### src/rtl/spi_txn_arbiter.sv
// Round-robin arbiter/sequencer sharing one SPI_master among N_REQ requesters.
// Optional START/XFER watchdog is compiled in with `define SPI_ARB_TIMEOUT_EN.
module spi_txn_arbiter #(
    parameter int N_REQ       = 4,
    parameter int TIMEOUT_CYC = 1024
) (
    input  logic                 clk,
    input  logic                 SPI_reset,
    input  logic [N_REQ-1:0]     req_valid,
    input  logic [8*N_REQ-1:0]   req_data,
    input  logic [N_REQ-1:0]     req_msb,
    input  logic [2*N_REQ-1:0]   req_div,
    output logic [N_REQ-1:0]     req_ready,
    output logic [N_REQ-1:0]     rsp_valid,
    output logic [7:0]           rsp_data,
    output logic                 rsp_err,
    output logic                 busy,
    output logic                 SPI_start,
    output logic [7:0]           SPI_data_trans,
    output logic                 SPI_MSB,
    output logic [1:0]           SPI_div,
    input  logic                 SPI_flag,
    input  logic [7:0]           SPI_data_rec,
    output logic [1:0]           dbg_state
);

    localparam int PW = (N_REQ > 1) ? $clog2(N_REQ) : 1;

    typedef enum logic [1:0] {
        ST_IDLE  = 2'd0,
        ST_START = 2'd1,
        ST_XFER  = 2'd2,
        ST_RESP  = 2'd3
    } state_t;

    state_t        state_q, state_d;
    logic [PW-1:0] ptr_q, ptr_d;
    logic [7:0]    data_q, data_d;
    logic          msb_q, msb_d;
    logic [1:0]    div_q, div_d;
    logic          sync1_q, flag_s_q;
    logic          err_q;
    logic          tmo_hit;
    logic          gnt_found;
    logic [PW-1:0] gnt_idx, cand_idx;

    // SPI_flag comes from the sck domain; only the second flop is ever looked at.
    always_ff @(posedge clk) begin
        if (!SPI_reset) begin
            sync1_q  <= 1'b0;
            flag_s_q <= 1'b0;
        end else begin
            sync1_q  <= SPI_flag;
            flag_s_q <= sync1_q;
        end
    end

    // Search from ptr+1 upward with wrap, so the last winner has lowest priority.
    always_comb begin
        gnt_found = 1'b0;
        gnt_idx   = ptr_q;
        cand_idx  = ptr_q;
        for (int k = 1; k <= N_REQ; k++) begin
            cand_idx = PW'((int'(ptr_q) + k) % N_REQ);
            if (!gnt_found && req_valid[cand_idx]) begin
                gnt_found = 1'b1;
                gnt_idx   = cand_idx;
            end
        end
    end

`ifdef SPI_ARB_TIMEOUT_EN
    logic [15:0] tmo_cnt_q, tmo_cnt_d;
    logic        err_d;

    assign tmo_cnt_d = (state_q == ST_START || state_q == ST_XFER) ? tmo_cnt_q + 16'd1 : 16'd0;
    assign tmo_hit   = (state_q == ST_START || state_q == ST_XFER) &&
                       (tmo_cnt_q == 16'(TIMEOUT_CYC - 1));
    assign err_d     = tmo_hit ? 1'b1 : ((state_q == ST_RESP) ? 1'b0 : err_q);

    always_ff @(posedge clk) begin
        if (!SPI_reset) begin
            tmo_cnt_q <= '0;
            err_q     <= 1'b0;
        end else begin
            tmo_cnt_q <= tmo_cnt_d;
            err_q     <= err_d;
        end
    end
`else
    // Keeps the parameter referenced when the watchdog is compiled out.
    logic unused_timeout_cyc;
    assign unused_timeout_cyc = (TIMEOUT_CYC != 0);
    assign tmo_hit            = 1'b0;
    assign err_q              = 1'b0;
`endif

    always_ff @(posedge clk) begin
        if (!SPI_reset) begin
            state_q <= ST_IDLE;
            ptr_q   <= PW'(N_REQ - 1);
            data_q  <= '0;
            msb_q   <= 1'b0;
            div_q   <= '0;
        end else begin
            state_q <= state_d;
            ptr_q   <= ptr_d;
            data_q  <= data_d;
            msb_q   <= msb_d;
            div_q   <= div_d;
        end
    end

    always_comb begin
        state_d   = state_q;
        ptr_d     = ptr_q;
        data_d    = data_q;
        msb_d     = msb_q;
        div_d     = div_q;
        req_ready = '0;
        rsp_valid = '0;
        rsp_data  = '0;
        rsp_err   = 1'b0;
        SPI_start = 1'b0;
        case (state_q)
            ST_IDLE: begin
                if (SPI_reset && gnt_found) begin
                    req_ready[gnt_idx] = 1'b1;
                    ptr_d   = gnt_idx;
                    data_d  = req_data[{gnt_idx, 3'b000} +: 8];
                    msb_d   = req_msb[gnt_idx];
                    div_d   = req_div[{gnt_idx, 1'b0} +: 2];
                    state_d = ST_START;
                end
            end
            ST_START: begin
                // Start drops the same cycle flag_s is seen, so the master cannot re-arm.
                if (tmo_hit) begin
                    state_d = ST_RESP;
                end else if (flag_s_q) begin
                    state_d = ST_XFER;
                end else begin
                    SPI_start = 1'b1;
                end
            end
            ST_XFER: begin
                if (tmo_hit || !flag_s_q) begin
                    state_d = ST_RESP;
                end
            end
            ST_RESP: begin
                rsp_valid[ptr_q] = 1'b1;
                rsp_err          = err_q;
                rsp_data         = err_q ? 8'h00 : SPI_data_rec;
                state_d          = ST_IDLE;
            end
            default: state_d = ST_IDLE;
        endcase
    end

    assign busy           = (state_q != ST_IDLE);
    assign SPI_data_trans = data_q;
    assign SPI_MSB        = msb_q;
    assign SPI_div        = div_q;
    assign dbg_state      = state_q;

endmodule

### config.mk
export PLATFORM = asap7
export DESIGN_NAME = spi_txn_arbiter
export DESIGN_NICKNAME = d
export VERILOG_FILES = /design/src/rtl/spi_txn_arbiter.sv
export SDC_FILE = /design/constraint.sdc
export NUM_CORES = 1
export LEC_CHECK = 0
export BUFFER_PORTS_ARGS = -buffer_cell BUFx2_ASAP7_75t_R
export CAP_MARGIN = 20
export CORE_AREA = 1 1 8.8 9
export CORNER = BC
export CTS_CLUSTER_SIZE = 8
export DETAILED_ROUTE_END_ITERATION = 16
export DIE_AREA = 0 0 9.8 10
export GPL_TIMING_DRIVEN = 1
export PLACE_DENSITY_LB_ADDON = 0.12
export SETUP_SLACK_MARGIN = 30.0
export SYNTH_ARGS = -nofsm -noshare
export SYNTH_HDL_FRONTEND = slang
export SYNTH_SLANG_ARGS = --single-unit
### constraint.sdc
# times in ps, capacitances in fF
create_clock -name clk -period 297 [get_ports clk]
set_clock_uncertainty 15 [all_clocks]
set_input_delay 29.7 -clock clk [delete_from_list [all_inputs] [get_ports clk]]
set_output_delay 29.7 -clock clk [all_outputs]
set_load 1 [all_outputs]
; Word-level counts from Yosys, hierarchy flattened
; Cells that the tools add are included.
[totals]
regBits = 17
inputBits = 59
elab_cells = 72
[classes]
add_sub_neg = 4
n_lt_le_gt_ge = 8
n_eq_ne = 6
shifts = 2
n_mux = 32
reduce_logical = 13
[ops]
columns = op, n
row1 = $shiftx 32x6->8, 1
row2 = $lt 2x3->1 const B, 6
row3 = $mux 2, 7
row4 = $mux 1, 13
row5 = $mux 4, 3
row6 = $bmux 1 s2, 5
row7 = $mux 8, 1
row8 = $pmux 2 s4, 1
row9 = $shiftx 8x4->2, 1
row10 = $logic_and 1x1->1, 6
row11 = $ne 2x2->1 const B, 3
row12 = $add 2x1->2 const B, 2
row13 = $add 2x2->2 const B, 2
row14 = $demux 1 s2, 2
row15 = $eq 2x2->1 const B, 2
row16 = $ge 2x1->1 const B, 2
row17 = $logic_not 1->1, 3
row18 = $reduce_and 3->1, 1
row19 = $eq 2x1->1 const B, 1
row20 = $logic_not 2->1, 1
row21 = $reduce_and 2->1, 1
row22 = $reduce_bool 2->1, 1

; Depth between registers and ports, before layout
; Gate-level depths: netlist of run 1.
[depth]
word_depth = 19
depth_mapped = 9

; Least setup slack after synthesis of run 1
; OpenSTA, ideal clock, no wires.
[synth_path]
path_type = register -> register
from = register state_q[1], in the netlist dbg_state[1]
to = register data_q[0], in the netlist SPI_data_trans[0]
arrival_time_ps = 201.7
slack_ps = 70.2
stages_incl_launch_ff = 8
path_buffers = 1
path_cell_list = DFFHQNx1 > NAND2x2 > AOI21x1 > NAND2x2 > BUFx3 > OR4x1 > OA211x2 > OA211x2
[synth_via]
elab_chain_cells = 2
[synth_rtl]
columns = item, line
row1 = from (decl), 36  ; state_t state_q, state_d;
row2 = from (signal assigned), 106  ; state_q <= state_d;
row3 = $logic_not 2->1, 125  ; case (state_q)
row4 = $reduce_and 2->1 (no line), n/a
row5 = to (signal assigned), 108  ; data_q <= data_d;
row6 = to (decl), 38  ; logic [7:0] data_q, data_d;
; Every way passes these cells.
; A chain may end at the register's enable or synchronous reset.

; Worst setup path after layout of run 1
[layout_path]
from = register ptr_q[1]
to = output port req_ready[0]
[layout_via]
elab_chain_cells = 19
elab_cells_between_ends = 34
classes_between = add/sub (4) / order compare (2) / mux (20) / reduce/logical (8)
[layout_rtl]
columns = item, line
row1 = from (decl), 37  ; logic [PW-1:0] ptr_q, ptr_d;
row2 = from (signal assigned), 101  ; ptr_q <= PW'(N_REQ - 1);
row3 = from (signal assigned), 107  ; ptr_q <= ptr_d;
row4 = $add 2x1->2, 64  ; cand_idx = PW'((int'(ptr_q) + k) % N_REQ);
row5 = $bmux 1 s2, 65  ; if (!gnt_found && req_valid[cand_idx]) begin
row6 = $mux 1 (implied by the code), 65
row7 = $mux 1, 65
row8 = $logic_not 1->1, 65
row9 = $logic_and 1x1->1, 65
row10 = $mux 1, 65
row11 = $logic_not 1->1, 65
row12 = (+3 left out), n/a
row13 = $logic_and 1x1->1, 65
row14 = $mux 2, 65
row15 = $lt 2x3->1 (implied by the code) or $ge 2x1->1 (tied branches), 128  ; req_ready[gnt_idx] = 1'b1;
row16 = $logic_and 1x1->1 (implied by the code), 128
row17 = $mux 1 (implied by the code), 128
row18 = $demux 1 s2, 128
row19 = $mux 4 *, 127  ; if (SPI_reset && gnt_found) begin
row20 = $mux 4 *, 125
row21 = to (decl), 13  ; output logic [N_REQ-1:0] req_ready,
; Every way passes the cells marked *; elsewhere a longest branch is shown, timed or not. The select of a mux whose other input is x is not followed.

==> run metrics, run 1 <==
number of hold violations in the final report=0; total number of vias=1870; commonest non-fill, non-tap cell in the layout=BUFx2_ASAP7_75t_R; startpoint of the worst setup timing path=ptr_q[1]$_SDFFE_PN1P_; first-pass GRT wire length=823 µm; largest area contributor in the netlist=DFFHQNx1_ASAP7_75t_R; Final TNS setup=0 ps; top_reg_cell synth=DFFHQNx1_ASAP7_75t_R; drt pass-1 iters=2; upper clock frequency limit=3.87 GHz; CTS Sinks=17; Layout Utilization=0.458; classification of the worst-slack hold path=input pin to register; FF-to-FF Start=ptr_q[1]$_SDFFE_PN1P_; number of antenna diodes=0; worst r2r dst=SPI_data_trans[7]$_SDFFE_PN0P_; number of distinct library cells after synthesis=26; drt total wl=between 500 and 600 µm; length in cells of the worst reg-to-reg path=8; CTS tree=built; Seq/Total Area, Yosys=0.262; post-synthesis cell count=168; Relative slew margins=0.827; number of violations reported at the end of detailed-routing iteration 0=35; number of antenna-violating nets in the routed design=0; total length of routed M3 wires=221 µm; die area=98.0 µm²; clock root buffer=BUFx2_ASAP7_75t_R; Max H-tree Level=1; routed wire length per instance=1.61 µm; shortest clock period the worst path allows after layout=between 200 and 300 ps; capturing element type of the critical path=primary output; destination of the critical timing path=req_ready[0]; outcome=finished, final reports clean; Layout Area Growth over Synthesis=46.2%; number of register bits inferred by synthesis=17; count of warnings emitted by yosys=1; die width=9.80 µm; cell types with the largest area share after synthesis=DFFHQNx1_ASAP7_75t_R (26%), AND2x2_ASAP7_75t_R (16%), OA211x2_ASAP7_75t_R (9.2%); Final HPWL DP=416 µm; routed length on M2=205 µm; fraction of layout cells with a size suffix above 1=0.653; static leakage=17.4 nW; total core area=roughly 60 µm²; worst reg2reg setup slack=approximately 65 ps; Buffers on Ports=between 80 and 90; unrepaired setup endpoints after global routing=false; crit path kind=register to primary output; slew at the pin closest to its max-slew limit=55.3 ps; Mapped Area=18.9 µm²; element type at the critical path start=register; number of rows created at floorplan=29; critical-path maximum fanout=7; Clock Path Buffers=2; largest net degree at the start of global routing=19; Clock Latency Late Sink=~33 ps; Filler cells=351; number of buffers inserted during clock tree synthesis=3; Via-to-Cell Ratio=5.79; Cell Pwr Density=12500 mW/mm²; height of the die=10 µm; average footprint of a synthesized cell=0.113 µm²; top cell type's share of synthesized area=0.262; starting utilization of the core area=0.313; max_cap viols=0; clock-pin slew on the worst setup and hold paths=24 ps; GRT Residual Overflow=0; commonest cells after routing, fill and taps aside=BUFx2_ASAP7_75t_R (98), AND2x2_ASAP7_75t_R (34), INVx1_ASAP7_75t_R (21), DFFHQNx1_ASAP7_75t_R (16), OA211x2_ASAP7_75t_R (15); number of nets in the finished design=325; number of primary I/O pins=91; share of flip-flops with an asynchronous set or reset after synthesis=0; routed wl M4=62 µm; Max rail drop VDD=about 0.0025 V; Post-Syn Nets=about 230; Final setup violation count=0; GRT Util Overall=0.0659; critical path data required time=252 ps; number of DRC violations after detailed routing=0; share of the clock period used by the worst path=0.871; final weighted congestion in routability-driven placement=roughly 0.5; Arr. time, crit path=214 ps; vias in the first global route=approximately 1800; Max Transition Viols Final=0
-- Yosys cell counts, types with 5 or more instances --
cell type / n
OR3x1_ASAP7_75t_R: 8
INVx1_ASAP7_75t_R: 21
OA211x2_ASAP7_75t_R: 15
AND2x2_ASAP7_75t_R: 34
OR4x1_ASAP7_75t_R: 10
OA21x2_ASAP7_75t_R: 6
BUFx2_ASAP7_75t_R: 5
BUFx6f_ASAP7_75t_R: 6
DFFHQNx1_ASAP7_75t_R: 17
AND3x1_ASAP7_75t_R: 9
AO21x1_ASAP7_75t_R: 13
-- power breakdown --
| part | internal, mW | leakage, nW | switching, mW |
|---|---|---|---|
| Combinational | 0.0922 | 14.4 | 0.0756 |
| Clock | 0.0364 | 0.359 | 0.0297 |
| Sequential | 0.107 | 2.70 | 0.00624 |
| Total | 0.235 | 17.4 | 0.111 |
-- area by class of cell --
cell class / instances / area (µm²) / share of cell area
timing repair buffer: 105 / 7.89 / 0.285
multi-input combinational: 117 / 11.7 / 0.423
sequential: 17 / 4.97 / 0.180
tap: 58 / 1.69 / 0.0611
inverter: 21 / 0.919 / 0.0332
tie: 1 / 0.0437 / 0.00158
clock buffer: 4 / 0.452 / 0.0163
-- worst min-delay path by stage --
stage	from	to	slack [ps]	cells after the start
after floorplan	SPI_flag	sync1_q$_SDFF_PN0_	17	1
after global placement	sync1_q$_SDFF_PN0_	flag_s_q$_SDFF_PN0_	28	2
after detailed placement	sync1_q$_SDFF_PN0_	flag_s_q$_SDFF_PN0_	27	2
after CTS	SPI_flag	sync1_q$_SDFF_PN0_	1	3
after global routing	SPI_flag	sync1_q$_SDFF_PN0_	0.1	3
final	SPI_flag	sync1_q$_SDFF_PN0_	2	3
-- through the flow --
step / cell area (µm²) / power (mW) / worst slack [ps] / hold slack (ps) / instances
after floorplan: 18.9 / 0.241 / 70.2 / 16.9 / 168
after global placement: 26.1 / 0.274 / 56.2 / 27.6 / 307
after detailed placement: 26.1 / 0.274 / 54.7 / 27.4 / 307
after CTS: 27.0 / 0.340 / 33.9 / 1.49 / 317
after global routing: 27.7 / 0.360 / 30.2 / 0.105 / 323
final: 27.7 / 0.347 / 38.3 / 2.10 / 323
-- logic make-up (layout without fill, tap and decap cells) --
group | after synthesis | in the layout | synth area share
AO/OA/AOI/OAI | 43 | 43 | 0.253
buffers and inverters | 33 | 130 | 0.119
flip-flops | 17 | 17 | 0.262
other | 1 | 1 | 0.00231
AND/OR/NAND/NOR | 74 | 74 | 0.364
-- per-layer routing --
metal / part of all wire / GRT usage
M3: 0.42 / 0.122
M4: 0.12 / 0.0357
M5: 0.061 / 0.0267
M2: 0.39 / 0.138
M7: 0 / 0
M6: 0 / 0
-- sequential cells by signal (all words and copies together), names as in the netlist --
signal / count
SPI_MSB: 1
sync1_q: 1
ptr_q: 2
SPI_div: 2
SPI_data_trans: 8
dbg_state: 2
flag_s_q: 1
-- worst max-delay path, stage by stage (launching register included) --
cell and delay, ps:
DFFHQNx1_ASAP7_75t_R 49, BUFx3_ASAP7_75t_R 22, AND3x1_ASAP7_75t_R 23, NOR3x1_ASAP7_75t_R 26
OR3x2_ASAP7_75t_R 37, INVx1_ASAP7_75t_R 8, BUFx2_ASAP7_75t_R 14
-- what timing repair did --
item / CTS / global route
endpoints found under the setup margin: 2 / 2
gates resized for setup: 2 / 2
hold endpoints to repair: 6 / 0
hold buffers: 6 / 0
pin swaps: 0 / 2
setup buffers: 0 / 6
(Power assumes the default switching activity.)
==> run 2: changes to the inputs <==
CORE_AREA = 1 1 10 8   (was 1 1 8.8 9)
DIE_AREA = 0 0 11 9   (was 0 0 9.8 10)
==> run 2 against run 1 <==
  * Cell count is 2.8% lower
  * Core utilization shrank 0.76 points
  * Sequential share of layout area up 0.29 points
  * Critical path type unchanged
  * Largest cell class unchanged
  * Largest power group unchanged
  * Highest routed layer unchanged
==> run metrics, run 2 (synthesis results as in run 1) <==
GRT Residual Overflow=0 (unchanged); clock root buffer=BUFx2_ASAP7_75t_R (unchanged); final weighted congestion in routability-driven placement=0.549 (was 0.515); max FFs per register=8 (unchanged); Layout Area Growth over Synthesis=43.9% (was 46.2%); number of hold violations in the final report=0 (unchanged); critical-path maximum fanout=6 (was 7); Critical-path top delay cell=DFFHQNx2_ASAP7_75t_R (was DFFHQNx1_ASAP7_75t_R); drt pass-1 iters=2 (unchanged); number of DRC violations after detailed routing=0 (unchanged); Relative slew margins=0.815 (was 0.827); worst-case setup margin in the final layout=38.9 ps (was 38.3 ps); global route hottest layer=M2 (unchanged); GRT M4 Usage=0.0327 (was 0.0357); number of buffers inserted during clock tree synthesis=3 (unchanged); GR Util M3=0.114 (was 0.122); commonest cells after routing, fill and taps aside=BUFx2_ASAP7_75t_R (99), AND2x2_ASAP7_75t_R (34), INVx1_ASAP7_75t_R (21), DFFHQNx1_ASAP7_75t_R (16), OA211x2_ASAP7_75t_R (15) (was BUFx2_ASAP7_75t_R (98), AND2x2_ASAP7_75t_R (34), INVx1_ASAP7_75t_R (21), DFFHQNx1_ASAP7_75t_R (16), OA211x2_ASAP7_75t_R (15)); Final HPWL DP=435 µm (was 416 µm); clock-pin slew on the worst setup and hold paths=24 ps (about the same); Cell Count, Final, Fillers Out=314 (was 323); unrepaired setup endpoints after global routing=false (unchanged); critical path data required time=252 ps (about the same); Placement Setup Slack=50.7 ps (was 54.7 ps); share of the clock period used by the worst path=0.869 (was 0.871); dpl cells=299 (was 307); number of nets in the finished design=324 (was 325); Final setup violation count=0 (unchanged); height of the die=9 µm (was 10 µm); largest net degree at the start of global routing=19 (unchanged); element type at the critical path start=register (unchanged); shortest clock period the worst path allows after layout=258 ps (was 259 ps); routed wire length per instance=1.69 µm (was 1.61 µm); fraction of layout cells with a size suffix above 1=0.655 (was 0.653); capturing element type of the critical path=primary output (unchanged); die width=11 µm (was 9.80 µm); drt total wl=532 µm (was 521 µm); Max H-tree Level=1 (unchanged); instance count along the most critical hold path=3 (unchanged); number of rows created at floorplan=25 (was 29); classification of the worst-slack hold path=input pin to register (unchanged); slew at the pin closest to its max-slew limit=59.1 ps (was 55.3 ps); cell breakdown of the critical path=INVx1, AND2x2, AOI221x1, OR3x2, INVx1, BUFx2 (was BUFx3, AND3x1, NOR3x1, OR3x2, INVx1, BUFx2); starting utilization of the core area=0.313 (about the same); GRT Util Overall=0.0661 (was 0.0659); Clock Path Buffers=2 (unchanged); delay of the slowest critical-path stage=52 ps (was 49 ps); static leakage=17.1 nW (was 17.4 nW); Max Transition Viols Final=0 (unchanged); GRT M2 Usage=0.145 (was 0.138); Via-to-Cell Ratio=5.86 (was 5.79); outcome=finished, final reports clean (unchanged); number of antenna diodes=0 (unchanged); total number of vias=1839 (was 1870); total core area=60.5 µm² (about the same); number of antenna-violating nets in the routed design=0 (unchanged); commonest non-fill, non-tap cell in the layout=BUFx2_ASAP7_75t_R (unchanged); Cell Pwr Density=12000 mW/mm² (was 12500 mW/mm²); CTS tree=built (unchanged); CTS Sinks=17 (unchanged); length in cells of the worst reg-to-reg path=8 (unchanged); crit path kind=register to primary output (unchanged); Buffers on Ports=89 (unchanged); Critical Path Most Common Cell=INVx1_ASAP7_75t_R; number of primary I/O pins=91 (unchanged); upper clock frequency limit=3.88 GHz (was 3.87 GHz); Final TNS setup=0 ps (unchanged); first-pass GRT wire length=843 µm (was 823 µm); Arr. time, crit path=213 ps (was 214 ps); Clock Latency Late Sink=34 ps (was 33 ps); die area=99.0 µm² (was 98.0 µm²); number of violations reported at the end of detailed-routing iteration 0=25 (was 35); Max rail drop VDD=0.00313 V (was 0.00245 V); vias in the first global route=1890 (was 1805); max_cap viols=0 (unchanged)
run 2: final cells by class:
cell class                      count  area [µm²]
Timing Repair Buffer              104        7.71
Sequential cell                    17        4.97
Multi-Input combinational cell    117        11.8
Inverter                           21       0.919
Tap cell                           50        1.46
Tie cell                            1      0.0437
Clock buffer                        4       0.292
Fill cell                         348        33.3
run 2: critical path: cells and delay by family (launching register included):
family,cells,cell delay (ps)
and+or+nand+nor,2,57
AOI/OAI and AO/OA,1,31
buffers and inverters,3,37
DFF,1,52
run 2: timing repair:
item,in CTS,in global routing
hold endpoints to repair,6,0
setup endpoints to repair,4,2
setup buffers,1,4
resized for setup,1,3
hold buffers,6,0
pin swaps,0,2
run 2: where the power goes:
part	switching [mW]	internal, mW	leakage, nW
Combinational	0.0757	0.0911	14.2
Clock	0.0288	0.0180	0.174
Sequential	0.00647	0.107	2.68
run 2: worst paths after layout:
check / from / end / slack, ps
hold / removal: SPI_flag / sync1_q$_SDFF_PN0_ / 3
setup reg to reg: ptr_q[1]$_SDFFE_PN1P_ / SPI_data_trans[0]$_SDFFE_PN0P_ / 51
setup / recovery: ptr_q[1]$_SDFFE_PN1P_ / req_ready[1] / 39
hold reg to reg: sync1_q$_SDFF_PN0_ / flag_s_q$_SDFF_PN0_ / 27
run 2: metrics by stage:
stage,hold slack (ps),area [µm²],power (mW),utilization
floorplan,16.9,18.9,0.241,-
global placement,27.4,25.9,0.274,0.428
detailed placement,27.4,25.9,0.274,0.428
CTS,3.37,26.7,0.322,0.442
global route,3.82,27.2,0.339,0.450
finish,3.14,27.2,0.327,0.450
run 2: routing by layer:
metal | up-vias | wire length, µm
M1 | 765 | -
M2 | 873 | 204
M3 | 140 | 214
M4 | 61 | 59
M5 | 0 | 54
M6 | 0 | 0
M7 | - | 0
==> run 3: changes to the inputs <==
RECOVER_POWER = 50   (was default)
==> run 3 against run 2 <==
  * Maximum frequency about the same
  * Power down 0.25%
  * Final area down 0.11%
  * Register-to-register slack about the same
  * Setup slack worse by 0.054 ps
  * Hold slack about the same
  * Critical path depth unchanged
  * Clock power about the same
  * Die area unchanged
  * First-iteration DRC count unchanged
  * Largest cell class unchanged
==> run metrics, run 3 (synthesis results as in run 1) <==
Clock Path Buffers=2 (unchanged); switching portion of total power=0.340 (was 0.339); slew at the pin closest to its max-slew limit=73.5 ps (was 59.1 ps); max_cap viols=0 (unchanged); crit path kind=register to primary output (unchanged); classification of the worst-slack hold path=input pin to register (unchanged); element type at the critical path start=register (unchanged); die area=99.0 µm² (unchanged); clock-pin slew on the worst setup and hold paths=24 ps (about the same); total number of vias=1840 (was 1839); Relative slew margins=0.770 (was 0.815); capturing element type of the critical path=primary output (unchanged); share of the clock period used by the worst path=0.869 (about the same); critical path data required time=252 ps (about the same); standard cell area after detailed placement=25.9 µm² (unchanged); Buffers on Ports=89 (unchanged); upper clock frequency limit=3.87 GHz (was 3.88 GHz); Arr. time, crit path=213 ps (about the same); Cell Pwr Density=12000 mW/mm² (about the same); GRT Residual Overflow=0 (unchanged); total core area=60.5 µm² (unchanged); Max H-tree Level=1 (unchanged); shortest clock period the worst path allows after layout=258 ps (about the same); clock root buffer=BUFx2_ASAP7_75t_R (unchanged); number of violations reported at the end of detailed-routing iteration 0=25 (unchanged); total area of multi-input combinational cells=11.8 µm² (about the same); starting utilization of the core area=0.313 (unchanged); Max rail drop VDD=0.00313 V (about the same); first-pass GRT wire length=843 µm (unchanged); critical-path maximum fanout=8 (was 6); Filler cells=350 (was 348); Final TNS setup=0 ps (unchanged); GRT Util Overall=0.0661 (unchanged); number of rows created at floorplan=25 (unchanged); max FFs per register=8 (unchanged); die width=11 µm (unchanged); static leakage=17.0 nW (was 17.1 nW); proportion of power drawn by flip-flops and latches=0.348 (was 0.347); cell area after layout=27.2 µm² (about the same); unrepaired setup endpoints after global routing=false (unchanged); Final setup violation count=0 (unchanged); final weighted congestion in routability-driven placement=0.549 (unchanged); number of primary I/O pins=91 (unchanged); Via-to-Cell Ratio=5.86 (about the same); number of antenna-violating nets in the routed design=0 (unchanged); footprint of the flip-flops and latches=4.97 µm² (unchanged); Layout Area Growth over Synthesis=43.8% (was 43.9%); Clock Latency Late Sink=34 ps (about the same); CTS Sinks=17 (unchanged); number of antenna diodes=0 (unchanged); CTS tree=built (unchanged); drt total wl=532 µm (unchanged); total power consumption of the routed design=0.326 mW (was 0.327 mW); number of hold violations in the final report=0 (unchanged); commonest non-fill, non-tap cell in the layout=BUFx2_ASAP7_75t_R (unchanged); drt pass-1 iters=2 (unchanged); Max Transition Viols Final=0 (unchanged); height of the die=9 µm (unchanged); number of DRC violations after detailed routing=0 (unchanged); P_sw=0.111 mW (about the same); number of nets in the finished design=324 (unchanged); largest net degree at the start of global routing=19 (unchanged); vias in the first global route=1890 (unchanged); fraction of layout cells with a size suffix above 1=0.652 (was 0.655); commonest cells after routing, fill and taps aside=BUFx2_ASAP7_75t_R (100), AND2x2_ASAP7_75t_R (34), INVx1_ASAP7_75t_R (21), DFFHQNx1_ASAP7_75t_R (16), OA211x2_ASAP7_75t_R (15) (was BUFx2_ASAP7_75t_R (99), AND2x2_ASAP7_75t_R (34), INVx1_ASAP7_75t_R (21), DFFHQNx1_ASAP7_75t_R (16), OA211x2_ASAP7_75t_R (15)); Final HPWL DP=435 µm (unchanged); outcome=finished, final reports clean (unchanged); internal power=0.215 mW (was 0.216 mW); routed wire length per instance=1.69 µm (unchanged); clock group share of total power=0.143 (about the same); relative contribution of combinational cells to total power=0.509 (was 0.510); number of buffers inserted during clock tree synthesis=3 (unchanged)
==> run 3: worst max-delay path, cell delays in order (launching register included) <==
cell	delay, ps
DFFHQNx2_ASAP7_75t_R	52
AND2x4_ASAP7_75t_R	19
AO21x1_ASAP7_75t_R	18
AOI221x1_ASAP7_75t_R	27
BUFx2_ASAP7_75t_R	28
AND3x1_ASAP7_75t_R	20
BUFx2_ASAP7_75t_R	14
==> run 3: worst paths after layout <==
kind / from / endpoint / slack [ps] / cells after the start
max: ptr_q[1]$_SDFFE_PN1P_ / req_ready[2] / 39 / 6
min: SPI_flag / sync1_q$_SDFF_PN0_ / 3 / 3
max reg2reg: ptr_q[0]$_SDFFE_PN1P_ / SPI_data_trans[7]$_SDFFE_PN0P_ / 49 / 6
min reg2reg: sync1_q$_SDFF_PN0_ / flag_s_q$_SDFF_PN0_ / 27 / 2
==> run 3: metal layers <==
metal	share of wire	vias up	wire length (µm)	global-route usage
M1	-	765	-	-
M2	0.38	876	204	0.145
M3	0.40	138	214	0.114
M4	0.11	61	59	0.0327
M5	0.10	0	54	0.0331
M6	0	0	0	0
M7	0	-	0	0
==> run 3: final cells by class <==
cell class,count,area share
inverter,21,0.0338
multi-input combinational,117,0.435
tie,1,0.00161
timing repair buffer,104,0.283
sequential,17,0.183
clock buffer,4,0.0107
tap,50,0.0536
==> run 3: what timing repair did <==
item / CTS / global route
endpoints found under the hold margin: 6 / 0
setup buffers: 1 / 4
pin swaps: 0 / 2
setup endpoints to repair: 4 / 2
hold buffers: 6 / 0
resized for setup: 1 / 3
==> run 3: through the flow <==
| step | utilization | instances | hold slack [ps] | setup slack, ps |
|---|---|---|---|---|
| CTS | 0.442 | 310 | 3.37 | 29.2 |
| detailed placement | 0.428 | 299 | 27.4 | 50.7 |
| floorplan | - | 168 | 16.9 | 70.2 |
| global route | 0.450 | 314 | 3.82 | 30.6 |
| finish | 0.450 | 314 | 3.14 | 38.9 |
| global placement | 0.428 | 299 | 27.4 | 51.9 |
==> run 3: power groups by stage <==
stage	Sequential, mW	Clock [mW]	Combinational, mW
5_1_grt	0.114	0.0491	0.175
6_report	0.114	0.0468	0.166
2_1_floorplan	0.115	0	0.126
4_1_cts	0.113	0.0472	0.161
3_5_place_dp	0.117	0	0.157
3_3_place_gp	0.117	0	0.158
